==> src/rtl/clint_pkg.sv <==
// Shared types and constants for the core-local interrupt/exception sequencer.
package clint_pkg;

  typedef enum logic [2:0] {
    StIdle,
    StMepc,
    StMcause,
    StMstatus,
    StAssert,
    StMret,
    StMretAssert
  } state_e;

  localparam logic [31:0] CsrMepc    = 32'h0000_0341;
  localparam logic [31:0] CsrMcause  = 32'h0000_0342;
  localparam logic [31:0] CsrMstatus = 32'h0000_0300;
  localparam logic [31:0] CsrMtvec   = 32'h0000_0305;

  localparam logic [31:0] InstEcall  = 32'h0000_0073;
  localparam logic [31:0] InstEbreak = 32'h0010_0073;
  localparam logic [31:0] InstMret   = 32'h3020_0073;

  localparam logic [31:0] CauseEcall  = 32'd11;
  localparam logic [31:0] CauseEbreak = 32'd3;

  localparam int unsigned MieBit  = 3;
  localparam int unsigned MpieBit = 7;

  function automatic logic [31:0] trap_base(input logic [31:0] mtvec);
    return {mtvec[31:2], 2'b00};
  endfunction

endpackage

==> src/rtl/clint.sv <==
// Trap/interrupt sequencer: writes mepc/mcause/mstatus, then redirects the pipeline.
// Optional macro CLINT_VECTORED_EN enables vectored mode for async interrupts.
module clint
  import clint_pkg::*;
#(
  parameter int unsigned INT_W       = 8,
  parameter logic [31:0] ASYNC_CAUSE = 32'h8000_0007
) (
  input  logic             clk_i,
  input  logic             rst_n_i,
  input  logic [31:0]      inst_i,
  input  logic [31:0]      inst_addr_i,
  input  logic             jump_flag_i,
  input  logic [31:0]      jump_addr_i,
  input  logic             div_started_i,
  input  logic [INT_W-1:0] int_flag_i,
  input  logic [31:0]      csr_mtvec_i,
  input  logic [31:0]      csr_mepc_i,
  input  logic [31:0]      csr_mstatus_i,
  output logic             we_o,
  output logic [31:0]      waddr_o,
  output logic [31:0]      data_o,
  output logic             hold_flag_o,
  output logic             int_assert_o,
  output logic [31:0]      int_addr_o
);

  state_e      state_q, state_d;
  logic [31:0] cause_q, epc_q;
  logic        idle, sync_ev, async_ev, mret_ev;
  logic [31:0] sync_cause;
  logic [31:0] trap_addr;

  logic        we_d, assert_d;
  logic [31:0] waddr_d, data_d, addr_d;

  assign idle       = (state_q == StIdle);
  assign sync_ev    = idle && ((inst_i == InstEcall) || (inst_i == InstEbreak));
  assign sync_cause = (inst_i == InstEcall) ? CauseEcall : CauseEbreak;
  // A divide in flight defers the interrupt; it is re-evaluated every cycle.
  assign async_ev   = idle && !sync_ev && (|int_flag_i) && csr_mstatus_i[MieBit] &&
                      !div_started_i;
  assign mret_ev    = idle && !sync_ev && !async_ev && (inst_i == InstMret);

  assign hold_flag_o = !idle || sync_ev || async_ev || mret_ev;

`ifdef CLINT_VECTORED_EN
  always_comb begin
    trap_addr = trap_base(csr_mtvec_i);
    if ((csr_mtvec_i[1:0] == 2'b01) && cause_q[31]) begin
      trap_addr = trap_base(csr_mtvec_i) + {cause_q[29:0], 2'b00};
    end
  end
`else
  logic unused_mode;
  assign unused_mode = ^csr_mtvec_i[1:0];
  assign trap_addr   = trap_base(csr_mtvec_i);
`endif

  // State register plus the trap context latched on acceptance.
  always_ff @(posedge clk_i or negedge rst_n_i) begin
    if (!rst_n_i) begin
      state_q <= StIdle;
      cause_q <= '0;
      epc_q   <= '0;
    end else begin
      state_q <= state_d;
      if (sync_ev) begin
        cause_q <= sync_cause;
        epc_q   <= inst_addr_i;
      end else if (async_ev) begin
        cause_q <= ASYNC_CAUSE;
        epc_q   <= jump_flag_i ? jump_addr_i : inst_addr_i;
      end
    end
  end

  always_comb begin
    state_d = state_q;
    unique case (state_q)
      StIdle: begin
        if (sync_ev || async_ev) begin
          state_d = StMepc;
        end else if (mret_ev) begin
          state_d = StMret;
        end
      end
      StMepc:       state_d = StMcause;
      StMcause:     state_d = StMstatus;
      StMstatus:    state_d = StAssert;
      StAssert:     state_d = StIdle;
      StMret:       state_d = StMretAssert;
      StMretAssert: state_d = StIdle;
      default:      state_d = StIdle;
    endcase
  end

  always_comb begin
    we_d     = 1'b0;
    waddr_d  = '0;
    data_d   = '0;
    assert_d = 1'b0;
    addr_d   = '0;
    unique case (state_q)
      StMepc: begin
        we_d    = 1'b1;
        waddr_d = CsrMepc;
        data_d  = epc_q;
      end
      StMcause: begin
        we_d    = 1'b1;
        waddr_d = CsrMcause;
        data_d  = cause_q;
      end
      StMstatus: begin
        we_d            = 1'b1;
        waddr_d         = CsrMstatus;
        data_d          = csr_mstatus_i;
        data_d[MpieBit] = csr_mstatus_i[MieBit];
        data_d[MieBit]  = 1'b0;
      end
      StAssert: begin
        assert_d = 1'b1;
        addr_d   = trap_addr;
      end
      StMret: begin
        we_d            = 1'b1;
        waddr_d         = CsrMstatus;
        data_d          = csr_mstatus_i;
        data_d[MieBit]  = csr_mstatus_i[MpieBit];
        data_d[MpieBit] = 1'b1;
      end
      StMretAssert: begin
        assert_d = 1'b1;
        addr_d   = csr_mepc_i;
      end
      default: ;
    endcase
  end

  always_ff @(posedge clk_i or negedge rst_n_i) begin
    if (!rst_n_i) begin
      we_o         <= 1'b0;
      waddr_o      <= '0;
      data_o       <= '0;
      int_assert_o <= 1'b0;
      int_addr_o   <= '0;
    end else begin
      we_o         <= we_d;
      waddr_o      <= waddr_d;
      data_o       <= data_d;
      int_assert_o <= assert_d;
      int_addr_o   <= addr_d;
    end
  end

endmodule
==> config.mk <==
export PLATFORM = asap7
export DESIGN_NAME = clint
export DESIGN_NICKNAME = d
export VERILOG_FILES = /design/src/rtl/clint_pkg.sv /design/src/rtl/clint.sv
export SDC_FILE = /design/constraint.sdc
export NUM_CORES = 1
export LEC_CHECK = 0
export BUFFER_PORTS_ARGS = -buffer_cell BUFx2_ASAP7_75t_R
export CAP_MARGIN = 10
export CORE_MARGIN = 1.2
export CORE_UTILIZATION = 30
export CORNER = TC
export DETAILED_ROUTE_END_ITERATION = 12
export PLACE_DENSITY = 0.65
export SETUP_SLACK_MARGIN = 20.0
export SYNTH_ARGS = -nofsm -noshare
export SYNTH_HDL_FRONTEND = slang
export SYNTH_SLANG_ARGS = --single-unit
==> constraint.sdc <==
# times in ps, capacitances in fF
create_clock -name clk_i -period 640 [get_ports clk_i]
set_input_delay 128 -clock clk_i [delete_from_list [all_inputs] [get_ports clk_i]]
set_output_delay 128 -clock clk_i [all_outputs]
set_load 0.5 [all_outputs]
After elaboration in Yosys (flattened, before gate mapping)
Cells that the tools add are included.
- flip-flop bits (word level): 165
- input port bits: 204
- output and inout bits: 99
- logic and storage cells: 54
- equality and inequality tests: 10
- mux-type cells: 14
- reductions and logical operators: 22
- operator list (kind ; count):
    32-bit two-way mux ; 5
    32-bit case mux with 4 select lines ; 1
    32-bit case mux with 2 select lines ; 1
    32-bit by 21-bit == test with 1-bit output (second input constant) ; 1
    32-bit by 30-bit == test with 1-bit output (second input constant) ; 1
    32-bit by 7-bit == test with 1-bit output (second input constant) ; 1
    10-bit case mux with 3 select lines ; 1
    3-bit case mux with 5 select lines ; 1
    3-bit == test (second input constant) ; 3
    8-bit OR reduction ; 1
    1-bit logical AND ; 7
    3-bit by 2-bit == test with 1-bit output (second input constant) ; 2
    3-bit two-way mux ; 2
    1-bit logical OR ; 5
    1-bit logical NOT ; 4
    4-bit two-way mux ; 1
    2-bit OR reduction ; 2
    4-bit OR reduction ; 1
    3-bit by 1-bit == test with 1-bit output (second input constant) ; 1
    3-bit logical NOT ; 1
    3-bit by 1-bit != test with 1-bit output (second input constant) ; 1
    1-bit two-way mux ; 2
    2-bit nonzero test ; 1

Depth between registers and ports, before layout
Gate-level depths: netlist of the first run.
- depth after elaboration: 14
- gate-level depth with buffers: 8
- mapped depth without buffers: 5

Worst setup path after synthesis of the first run
Ideal clock, no wire load.
- kind: input to output
- from: input inst_i[31]
- to: output hold_flag_o
- arrival time: 324.8 ps
- required time: 512.0 ps
- slack: 187.2 ps
- stages: 5
- path through: OR4x1 -> OR3x1 -> OR5x2 -> OA211x2 -> INVx1
- word-level cells in the longest chain between the ends: 12
- elaborated cells between the ends (all ways): 16
- those cells by class: eq/ne: 3; reduce/logical: 13
- RTL lines (item ; RTL line ; text):
    start: declaration ; clint.sv:11 ; input logic [31:0] inst_i,
    32-bit by 7-bit == test with 1-bit output or 32-bit by 21-bit == test with 1-bit output (tied branches) ; clint.sv:38 ; assign sync_ev = idle && ((inst_i == InstEcall) || (inst_i == InstEbreak));
    1-bit logical OR ; clint.sv:38 ;
    1-bit logical AND ; clint.sv:38 ;
    1-bit logical NOT ; clint.sv:41, clint.sv:43 ;
    1-bit logical AND ; clint.sv:41, clint.sv:43 ;
    1-bit logical AND (3 in series) ; clint.sv:41 ; assign async_ev = idle && !sync_ev && (|int_flag_i) && csr_mstatus_i[MieBit] &&
    1-bit logical NOT ; clint.sv:43 ; assign mret_ev = idle && !sync_ev && !async_ev && (inst_i == InstMret);
    1-bit logical AND (2 in series) ; clint.sv:43 ;
    1-bit logical OR (*) ; clint.sv:45 ; assign hold_flag_o = !idle || sync_ev || async_ev || mret_ev;
    end: declaration ; clint.sv:23 ; output logic hold_flag_o,
Mark *: on every way between the ends. The rest lies on a longest branch, timed or not.

Worst setup path after layout of the first run
- from: register state_q[2]
- to: output hold_flag_o
- word-level cells in the longest chain between the ends: 11
- elaborated cells between the ends (all ways): 14
- those cells by class: reduce/logical: 14
- RTL lines (item ; RTL line ; text):
    start: declaration ; clint.sv:28 ; state_e state_q, state_d;
    start signal: assignment ; clint.sv:63 ; state_q <= StIdle;
    start signal: assignment ; clint.sv:67 ; state_q <= state_d;
    3-bit logical NOT (*) ; clint.sv:37 ; assign idle = (state_q == StIdle);
    1-bit logical AND ; clint.sv:38 ;
    1-bit logical NOT ; clint.sv:41, clint.sv:43 ;
    1-bit logical AND ; clint.sv:41, clint.sv:43 ;
    1-bit logical AND (3 in series) ; clint.sv:41 ;
    1-bit logical NOT ; clint.sv:43 ;
    1-bit logical AND (2 in series) ; clint.sv:43 ;
    1-bit logical OR (*) ; clint.sv:45 ;
Marked as above.

==> reports/results.txt, run 1 <==
TNS Setup -> 0 ps
Final setup fails -> 0
Leakage dissipation -> 0.0808 µW
Postcts setup bufs -> 0
Final setup margin -> 102 ps
Avg Cell Area, Syn -> 0.130 µm²
Largest net degree at the start of global routing -> 67
Clock transition at path regs -> 40 ps
Input/output buffers -> 273
Hold-fix buffers, CTS -> 0
Slew @ Worst Pin -> 236 ps
Worst hold margin -> 57.1 ps
Share of cells above drive strength 1 -> 41.3%
Register area share after synthesis -> 43.2%
Routed WL per cell -> 2.29 µm
VDD IR max -> 1.50 mV
Drt first pass iters -> 4
Post-DP HPWL -> 1940 µm
First-pass GRT wire length -> 4070 µm
Hold Fails Final Rpt -> 0
Net switching power -> 296 µW
P&R area growth vs syn -> 27.4%
Cell variety after synth -> 30
Internal -> 561 µW
Worst Path Required -> 512 ps
Max_slew headroom -> 26.3%
Critical path endpoint category -> output port
HP Class -> reg2reg
Starting density of the core -> 30.9%
Most used cell, CP -> AND3x1
Combinational Power Share -> 48.4%
Ports -> 303
Resize count post-CTS -> 0
GRT overflow -> 0
Pre-CTS WS -> 133 ps
Die height -> 20.1 µm
Via Count -> 7877
Htree depth -> 3
Antenna-violating nets left -> 0
Total CTS buffers -> 9
CORE AREA -> 304 µm²
Switching share of power -> 34.6%
Clock skew -> 7.78 ps
Kind of critical path -> reg2out
Critical path arrival -> 410 ps
GRT Overall Usage -> 7.97%
CTS root buffer -> BUFx4
Die width -> 20.1 µm
Clock Tree Buf Depth -> 2
Status -> completed
Ant diodes -> 0
Max-slew violations -> 0
Residual DRC -> 0
Clk network pwr share -> 13.7%
DR vias/cell -> 6.58
CTS tree -> built
Total wire length -> 2740 µm
Max incr delay on CP -> 113 ps
Slowest cell on crit path -> DFFASRHQNx1
Initial drt markers -> 212
Clock sinks -> 107
Shortest period the worst path allows -> 538 ps
Power per Cell Area -> 7160 nW/µm²
Routability cong. -> 0.554
Max capacitance violation total -> 0
CP cell instances -> AND3x1 -> AND3x1 -> NAND2x2 -> OA211x2 -> INVx1 -> BUFx2
Post-synthesis sequential element count -> 107
Critical Path Fanout Max -> 16
Cell count after synthesis -> 725
Sequential Power Share -> 37.9%
Number of nets in the layout -> 1268
Clock latency on the worst-skew pair -> 72 ps
Core Rows -> 64
Vias in the first global route -> 7418
Crit share post-route -> 84.1%
Synthesized area -> 94.0 µm²
Max Freq -> 1860 MHz
Synth warn -> 1
Die area -> 404 µm²
Unrepaired setup endpoints after global routing -> no
Setup crit start kind -> flop
## per-layer routing
metal	vias to the layer above	part of all wire, %	routed length, µm	GRT usage, %
M1	2966	-	-	-
M2	4118	36	978	17.4
M3	634	43	1170	14.3
M4	155	15	401	4.15
M5	4	6.9	190	3.55
M6	0	0	0	0
M7	-	0	0	0
## area by class of cell
class | instances | area (µm²)
sequential | 107 | 40.6
timing repair buffer | 283 | 20.8
fill | 1564 | 185
clock inverter | 7 | 1.41
clock buffer | 9 | 0.919
tie | 134 | 5.86
inverter | 117 | 5.12
multi-input combinational | 412 | 41.2
tap | 128 | 3.73
## worst paths after layout
kind	startpoint	end	slack (ps)	depth (start not counted)
worst min-delay path	cause_q[2]$_DFFE_PN0P_	cause_q[2]$_DFFE_PN0P_	57	1
max in group asynchronous	rst_n_i	int_addr_o[2]$_DFF_PN0_	411	2
worst max register to register	state_q[2]$_DFFE_PN0P_	epc_q[1]$_DFFE_PN0P_	200	6
worst max-delay path	state_q[2]$_DFFE_PN0P_	hold_flag_o	102	6
worst min register to register	cause_q[2]$_DFFE_PN0P_	cause_q[2]$_DFFE_PN0P_	57	1
min in group asynchronous	rst_n_i	int_addr_o[3]$_DFF_PN0_	74	1
## Yosys cell counts
master | instances | share of area (%)
INVx1 | 117 | 5.4
DFFASRHQNx1 | 107 | 43
OR3x1 | 98 | 9.1
BUFx2 | 72 | 5.6
AO21x1 | 70 | 6.5
AND2x2 | 67 | 6.2
OR2x2 | 37 | 3.4
AO221x1 | 32 | 5.0
AO22x1 | 32 | 4.5
AND4x2 | 30 | 3.7
OR4x1 | 9 | 0.98
BUFx3 | 8 | 0.74
BUFx6f | 7 | 1.1
AND3x1 | 6 | 0.56
AND4x1 | 6 | 0.65
NOR2x1 | 6 | 0.56
OA211x2 | 4 | 0.50
NAND2x1 | 3 | 0.28
AOI21x1 | 2 | 0.25
NAND3x1 | 2 | 0.34
AO211x2 | 1 | 0.25
AO32x1 | 1 | 0.12
NAND2x2 | 1 | 0.16
NOR3x1 | 1 | 0.17
OAI22x1 | 1 | 0.16
OR5x1 | 1 | 0.12
OR5x2 | 1 | 0.14
TIEHIx1 | 1 | 0.047
TIELOx1 | 1 | 0.047
XNOR2x2 | 1 | 0.17
## cell usage in the layout, fill, tap and decap left out, types with 2 or more instances in the layout
master / netlist / final
AO221x1: 32 / 32
CKINVDCx8: 0 / 3
OR4x1: 9 / 9
DFFASRHQNx1: 107 / 107
OR3x1: 98 / 98
OR2x2: 37 / 37
OA211x2: 4 / 4
AND4x2: 30 / 30
TIELOx1: 1 / 27
AND4x1: 6 / 6
AO21x1: 70 / 70
INVx6: 0 / 2
BUFx4: 0 / 9
NAND2x1: 3 / 3
BUFx2: 72 / 272
AND3x1: 6 / 6
BUFx3: 8 / 10
TIEHIx1: 1 / 107
INVx1: 117 / 117
AO22x1: 32 / 32
NOR2x1: 6 / 6
AND2x2: 67 / 67
AOI21x1: 2 / 2
NAND3x1: 2 / 2
## flip-flops by register name, summed over array words and instances (netlist names)
signal        count
int_addr_o       32
waddr_o           4
epc_q            32
int_assert_o      1
state_q           3
data_o           32
cause_q           3
## critical path, delay by kind of cell (launching register included)
family / cells / cell delay (ps)
compound gates: 1 / 50
buf+inv: 2 / 30
flops: 1 / 113
simple gates: 3 / 141
## cells by family after synthesis
kind of cell	synth area share [%]
AOI/OAI and AO/OA	17.2
xor gates and xnor gates	0.171
buffers and inverters	12.9
DFF	43.2
other	0.0931
and+or+nand+nor	26.5
## stage by stage
| stage | total power [µW] | util (%) | instance area (µm²) | instances |
|---|---|---|---|---|
| after CTS | 864 | 39.3 | 120 | 1197 |
| after floorplan | 642 | - | 99.7 | 857 |
| after global routing | 894 | 39.3 | 120 | 1197 |
| after global placement | 748 | 38.6 | 117 | 1181 |
| final | 857 | 39.3 | 120 | 1197 |
| after detailed placement | 750 | 38.6 | 117 | 1181 |
## power by group through the flow
stage / sequential, µW / combinational, µW / clock (µW)
2_1_floorplan: 325 / 317 / 0
5_1_grt: 330 / 440 / 124
6_report: 325 / 415 / 117
3_3_place_gp: 332 / 416 / 0
3_5_place_dp: 333 / 416 / 0
4_1_cts: 326 / 418 / 119
No activity file was read; power rests on OpenSTA's default activity.
==> run 2, diff against run 1 <==
==> constraint.sdc (replaced) <==
# times in ps, capacitances in fF
create_clock -name clk_i -period 545 [get_ports clk_i]
set_input_delay 109 -clock clk_i [delete_from_list [all_inputs] [get_ports clk_i]]
set_output_delay 109 -clock clk_i [all_outputs]
set_load 0.5 [all_outputs]
==> run 2 against run 1 <==
Against the previous run:
- total power up 17%
- setup slack got worse by 49 ps
- core utilization about the same
- sequential share of layout area about the same
- critical path depth is the same
- routed wire length is 0.40% higher
- clock skew shrank 2.5 ps
- count of clock-buffer cells in the layout grew 1
==> reports/results.txt, run 2 (synthesized netlist as in run 1, its figures left out) <==
Status -> completed
Max_slew headroom -> 14.7% (-12 points)
Worst Path Required -> 436 ps (-76 ps)
Max capacitance violation total -> 0 (unchanged)
Die area -> 404 µm² (unchanged)
Residual DRC -> 0 (unchanged)
Wire length on M3 -> 1140 µm (-2.7%)
Total CTS buffers -> 9 (unchanged)
Clock skew -> 5.27 ps (-2.51 ps)
TNS Setup -> 0 ps (unchanged)
Max-slew violations -> 0 (unchanged)
Final setup margin -> 53.3 ps (-48.5 ps)
CORE AREA -> 304 µm² (unchanged)
CTS tree -> built
Hold-fix buffers, CTS -> 0 (unchanged)
Clock latency on the worst-skew pair -> 70 ps (-2 ps)
Max incr delay on CP -> 95 ps (-18 ps)
Routability cong. -> 0.557 (+0.63%)
Slew @ Worst Pin -> 273 ps (+37.0 ps)
Clock transition at path regs -> 33 ps (-7 ps)
Slowest cell on crit path -> DFFASRHQNx1
Input/output buffers -> 273 (unchanged)
M2 WL -> 999 µm (+2.1%)
Leakage dissipation -> 0.0810 µW (+0.26%)
Via Count -> 7895 (+0.23%)
Resize count post-CTS -> 0 (unchanged)
Commonest non-fill, non-tap cell in the layout -> BUFx2
Vias in the first global route -> 7493 (+1.0%)
Max Freq -> 2030 MHz
VDD IR max -> 2.10 mV (+40%)
Clock Tree Buf Depth -> 2 (unchanged)
DR vias/cell -> 6.58 (about the same)
HP Class -> in2reg
GRT Overall Usage -> 8.06% (+0.089 points)
Multi-input gate area -> 41.2 µm² (unchanged)
First-pass GRT wire length -> 4120 µm (+1.3%)
Share of cells above drive strength 1 -> 41.4% (+0.16 points)
Number of nets in the layout -> 1271 (+0.24%)
Starting density of the core -> 30.9% (unchanged)
Antenna-violating nets left -> 0 (unchanged)
Unrepaired setup endpoints after global routing -> no
Most frequent cells in the layout -> BUFx2 (272), INVx1 (117), DFFASRHQNx1 (107), TIEHIx1 (107), OR3x1 (98)
Post-DP HPWL -> 1950 µm (+0.74%)
Die width -> 20.1 µm (unchanged)
Routed WL per cell -> 2.30 µm (+0.15%)
GRT overflow -> 0 (unchanged)
Crit share post-route -> 90.2%
Core Rows -> 64 (unchanged)
Ant diodes -> 0 (unchanged)
Total wire length -> 2760 µm (+0.40%)
CTS root buffer -> BUFx4
Setup crit start kind -> flop
Kind of critical path -> reg2out
Critical Path Fanout Max -> 15 (-1)
Clock sinks -> 107 (unchanged)
Postcts setup bufs -> 0 (unchanged)
Final setup fails -> 0 (unchanged)
Largest net degree at the start of global routing -> 75 (+12%)
Pre-CTS WS -> 93.0 ps (-40.0 ps)
Critical path arrival -> 383 ps (-27 ps)
P&R area growth vs syn -> 27.5% (about the same)
Initial drt markers -> 261 (+23%)
Hold Fails Final Rpt -> 0 (unchanged)
Largest regs -> data_o x32, epc_q x32, int_addr_o x32
M4 wire len -> 397 µm (-1.0%)
Htree depth -> 3 (unchanged)
Seq. cell area -> 40.6 µm² (unchanged)
Shortest period the worst path allows -> 492 ps
Fillers -> 1588 (+1.5%)
Drt first pass iters -> 4 (unchanged)
Final Core Density -> 39.4% (about the same)
Power per Cell Area -> 8390 nW/µm² (+17%)
Critical path endpoint category -> output port
CP cell instances -> AND3x1 -> AND3x1 -> NAND2x2 -> OA211x2 -> INVx1 -> BUFx2
Die height -> 20.1 µm (unchanged)
Ports -> 303 (unchanged)
Most used cell, CP -> AND3x1
Worst hold margin -> 48.8 ps (-8.22 ps)
[run 2: cell types whose count changed in the layout (fill, tap and decap cells not counted), moves of 2 or more]
cell	before	now
BUFx3	10	13
INVx4	0	2
CKINVDCx8	3	0
INVx6	2	0
[run 2: path summary, 6_finish.rpt]
path                            slack (ps)  cells past startpoint                    from                        to
worst min-delay path                    49                      2           csr_mepc_i[1]   int_addr_o[1]$_DFF_PN0_
worst max-delay path                    53                      6  state_q[0]$_DFFE_PN0P_               hold_flag_o
worst min register to register          58                      1  cause_q[2]$_DFFE_PN0P_    cause_q[2]$_DFFE_PN0P_
min in group asynchronous               68                      1                 rst_n_i   int_addr_o[3]$_DFF_PN0_
worst max register to register         141                      6  state_q[0]$_DFFE_PN0P_     epc_q[16]$_DFFE_PN0P_
max in group asynchronous              350                      2                 rst_n_i  int_addr_o[27]$_DFF_PN0_
[run 2: final cells by class]
| type | instances | share of cell area, % |
|---|---|---|
| clock inverters | 6 | 0.913 |
| inverters | 117 | 4.27 |
| tie cells | 134 | 4.89 |
| multi-input cells | 412 | 34.4 |
| well taps | 128 | 3.12 |
| clock buffers | 10 | 0.913 |
| repair buffers | 286 | 17.6 |
| flip-flops and latches | 107 | 33.9 |
[run 2: metrics by stage]
step,cell area (µm²),cells,total power (µW)
detailed placement,118,1184,882
finish,120,1200,1000
global placement,118,1184,881
floorplan,99.7,857,754
global route,120,1200,1050
CTS,120,1200,1010
[run 2: layer usage]
metal	vias to the layer above	part of all wire [%]	GRT usage (%)
M4	151	14	3.98
M6	0	0	0
M3	617	41	14.1
M2	4155	36	18.0
M1	2972	-	-
M5	0	7.9	3.97
M7	-	0	0
[run 2: power breakdown]
part / switching, µW / internal, µW / leakage, µW
Sequential: 30.2 / 348 / 0.0174
Clock: 88.5 / 44.1 / 0.00217
Combinational: 222 / 273 / 0.0614
[run 2: worst max-delay path: cells and delay by family (launching register included)]
kind	cells	cell delay, ps
AO/OA/AOI/OAI	1	49
buffers and inverters	2	35
flip-flops	1	95
AND/OR/NAND/NOR	3	132
==> run 3, diff against run 2 <==
--- a/config.mk
+++ b/config.mk
@@ -7,7 +7,7 @@
 export LEC_CHECK = 0
 export BUFFER_PORTS_ARGS = -buffer_cell BUFx2_ASAP7_75t_R
 export CAP_MARGIN = 10
-export CORE_MARGIN = 1.2
+export CORE_MARGIN = 0.5
 export CORE_UTILIZATION = 30
 export CORNER = TC
 export DETAILED_ROUTE_END_ITERATION = 12
==> run 3 against run 2 <==
Against the previous run:
- total power fell by 1.2%
- global-route usage rose by 0.54 points
- maximum frequency rose by 5.8%
- setup slack improved by 27 ps
- sequential share of layout area rose by 0.074 points
- critical path depth did not move
- clock power fell by 8%
- largest power group unchanged
==> reports/results.txt, run 3 (synthesized netlist as in run 1, its figures left out) <==
Reg2Reg Depth -> 7 (+1)
Worst Path Required -> 436 ps (about the same)
P&R area growth vs syn -> 27.2%
Critical Path Fanout Max -> 14 (-1)
Die area -> 350 µm² (-13%)
Shortest period the worst path allows -> 465 ps (-27.0 ps)
Core Rows -> 65 (+1.6%)
TNS Setup -> 0 ps (unchanged)
Largest net degree at the start of global routing -> 67 (-11%)
Power per Cell Area -> 8310 nW/µm² (-0.98%)
Residual DRC -> 0 (unchanged)
CORE AREA -> 310 µm² (+1.9%)
Fillers -> 1598 (+0.63%)
Hold Crit Start -> csr_mepc_i[1]
Drt first pass iters -> 6 (+2)
Htree depth -> 3 (unchanged)
Routability cong. -> 0.573 (+2.9%)
Post-DP HPWL -> 1730 µm (-11%)
Critical path arrival -> 356 ps (-27 ps)
Setup crit start kind -> flop
Resize count post-CTS -> 0 (unchanged)
Max-slew violations -> 0 (unchanged)
Most frequent cells in the layout -> BUFx2 (273), INVx1 (117), DFFASRHQNx1 (107), TIEHIx1 (107), OR3x1 (98)
Status -> completed
Clock sinks -> 107 (unchanged)
GRT overflow -> 0 (unchanged)
Worst hold margin -> 49.6 ps (+0.801 ps)
RR Endpoint -> epc_q[16]$_DFFE_PN0P_
HP Class -> in2reg
Leakage dissipation -> 0.0806 µW (-0.44%)
Input/output buffers -> 273 (unchanged)
Worst hold stages -> 2 (unchanged)
DR vias/cell -> 6.56 (-0.24%)
Die width -> 18.7 µm (-7.0%)
Initial drt markers -> 249 (-4.6%)
CTS root buffer -> BUFx4
Vias in the first global route -> 7476 (-0.23%)
Clock Tree Buf Depth -> 2 (unchanged)
GRT Overall Usage -> 8.60% (+0.54 points)
Final setup fails -> 0 (unchanged)
Total Power -> 993 µW (-1.2%)
Final setup margin -> 80.3 ps (+27.0 ps)
Via Count -> 7876 (-0.24%)
Routed WL per cell -> 2.11 µm (-8.2%)
Antenna-violating nets left -> 0 (unchanged)
Total wire length -> 2530 µm (-8.2%)
Largest regs -> data_o x32, epc_q x32, int_addr_o x32
Max Freq -> 2150 MHz (+5.8%)
Share of cells above drive strength 1 -> 41.3% (-0.11 points)
Clock skew -> 6.02 ps (+0.747 ps)
Die height -> 18.7 µm (-7.0%)
Number of nets in the layout -> 1269 (-0.16%)
Max_slew headroom -> 29.2% (+14 points)
Clock transition at path regs -> 34 ps (about the same)
Starting density of the core -> 30.3% (-0.57 points)
Max capacitance violation total -> 0 (unchanged)
Worst reg2reg setup slack -> 151 ps (+10 ps)
Clock latency on the worst-skew pair -> 70 ps (about the same)
Commonest non-fill, non-tap cell in the layout -> BUFx2
Hold Fails Final Rpt -> 0 (unchanged)
Crit share post-route -> 85.3% (-5.0 points)
Slew @ Worst Pin -> 227 ps (-46.3 ps)
Kind of critical path -> reg2out
Critical path endpoint category -> output port
Ports -> 303 (unchanged)
CTS tree -> built
Unrepaired setup endpoints after global routing -> no
Total CTS buffers -> 9 (unchanged)
Pre-CTS WS -> 97.5 ps (+4.56 ps)
Ant diodes -> 0 (unchanged)
First-pass GRT wire length -> 3730 µm (-9.4%)
Postcts setup bufs -> 0 (unchanged)
Hold-fix buffers, CTS -> 0 (unchanged)
Hold Path End -> int_addr_o[1]$_DFF_PN0_
RR Startpoint -> state_q[1]$_DFFE_PN0P_
VDD IR max -> 2.48 mV (+19%)
[run 3: changes by cell type in the layout (fill, tap and decap cells not counted), sizes merged]
cell and delta:
BUF -2
[run 3: layout make-up]
cell class | count | area, µm² | share of cell area, %
inverters | 117 | 5.12 | 4.28
flip-flops and latches | 107 | 40.6 | 33.9
multi-input cells | 412 | 41.2 | 34.5
tie cells | 134 | 5.86 | 4.90
well taps | 130 | 3.79 | 3.17
clock inverters | 6 | 0.991 | 0.829
repair buffers | 284 | 21.0 | 17.6
clock buffers | 10 | 0.991 | 0.829
[run 3: worst max path at each step]
stage / startpoint / to / cells after the start
final: state_q[2]$_DFFE_PN0P_ / hold_flag_o / 6
after floorplan: inst_i[31] / hold_flag_o / 5
after global placement: inst_i[30] / hold_flag_o / 7
after CTS: state_q[2]$_DFFE_PN0P_ / hold_flag_o / 6
after global routing: state_q[2]$_DFFE_PN0P_ / hold_flag_o / 6
after detailed placement: inst_i[30] / hold_flag_o / 7
[run 3: through the flow]
stage	area, µm²	cells	utilization (%)
finish	120	1200	38.6
global route	120	1200	38.6
CTS	120	1200	38.6
detailed placement	118	1184	37.9
global placement	118	1184	37.9
floorplan	99.7	857	-
[run 3: power by group]
part	total [µW]	internal (µW)	switching [µW]
logic	487	271	215
clock network	123	38.4	85.1
registers	383	348	35.2
total	993	657	335
[run 3: metal layers]
metal | wire length [µm] | up-vias | track usage [%]
M4 | 319 | 148 | 3.35
M7 | 0 | - | 0
M2 | 898 | 4154 | 18.5
M1 | - | 2968 | -
M6 | 0 | 0 | 0
M3 | 1190 | 606 | 17.3
M5 | 117 | 0 | 2.92
[run 3: worst max-delay path: stages (launching register included)]
cell and delay (ps):
DFFASRHQNx1 111, AND3x1 42, AND3x1 42, NAND2x2 13
OA211x2 45, INVx1 12, BUFx2 18
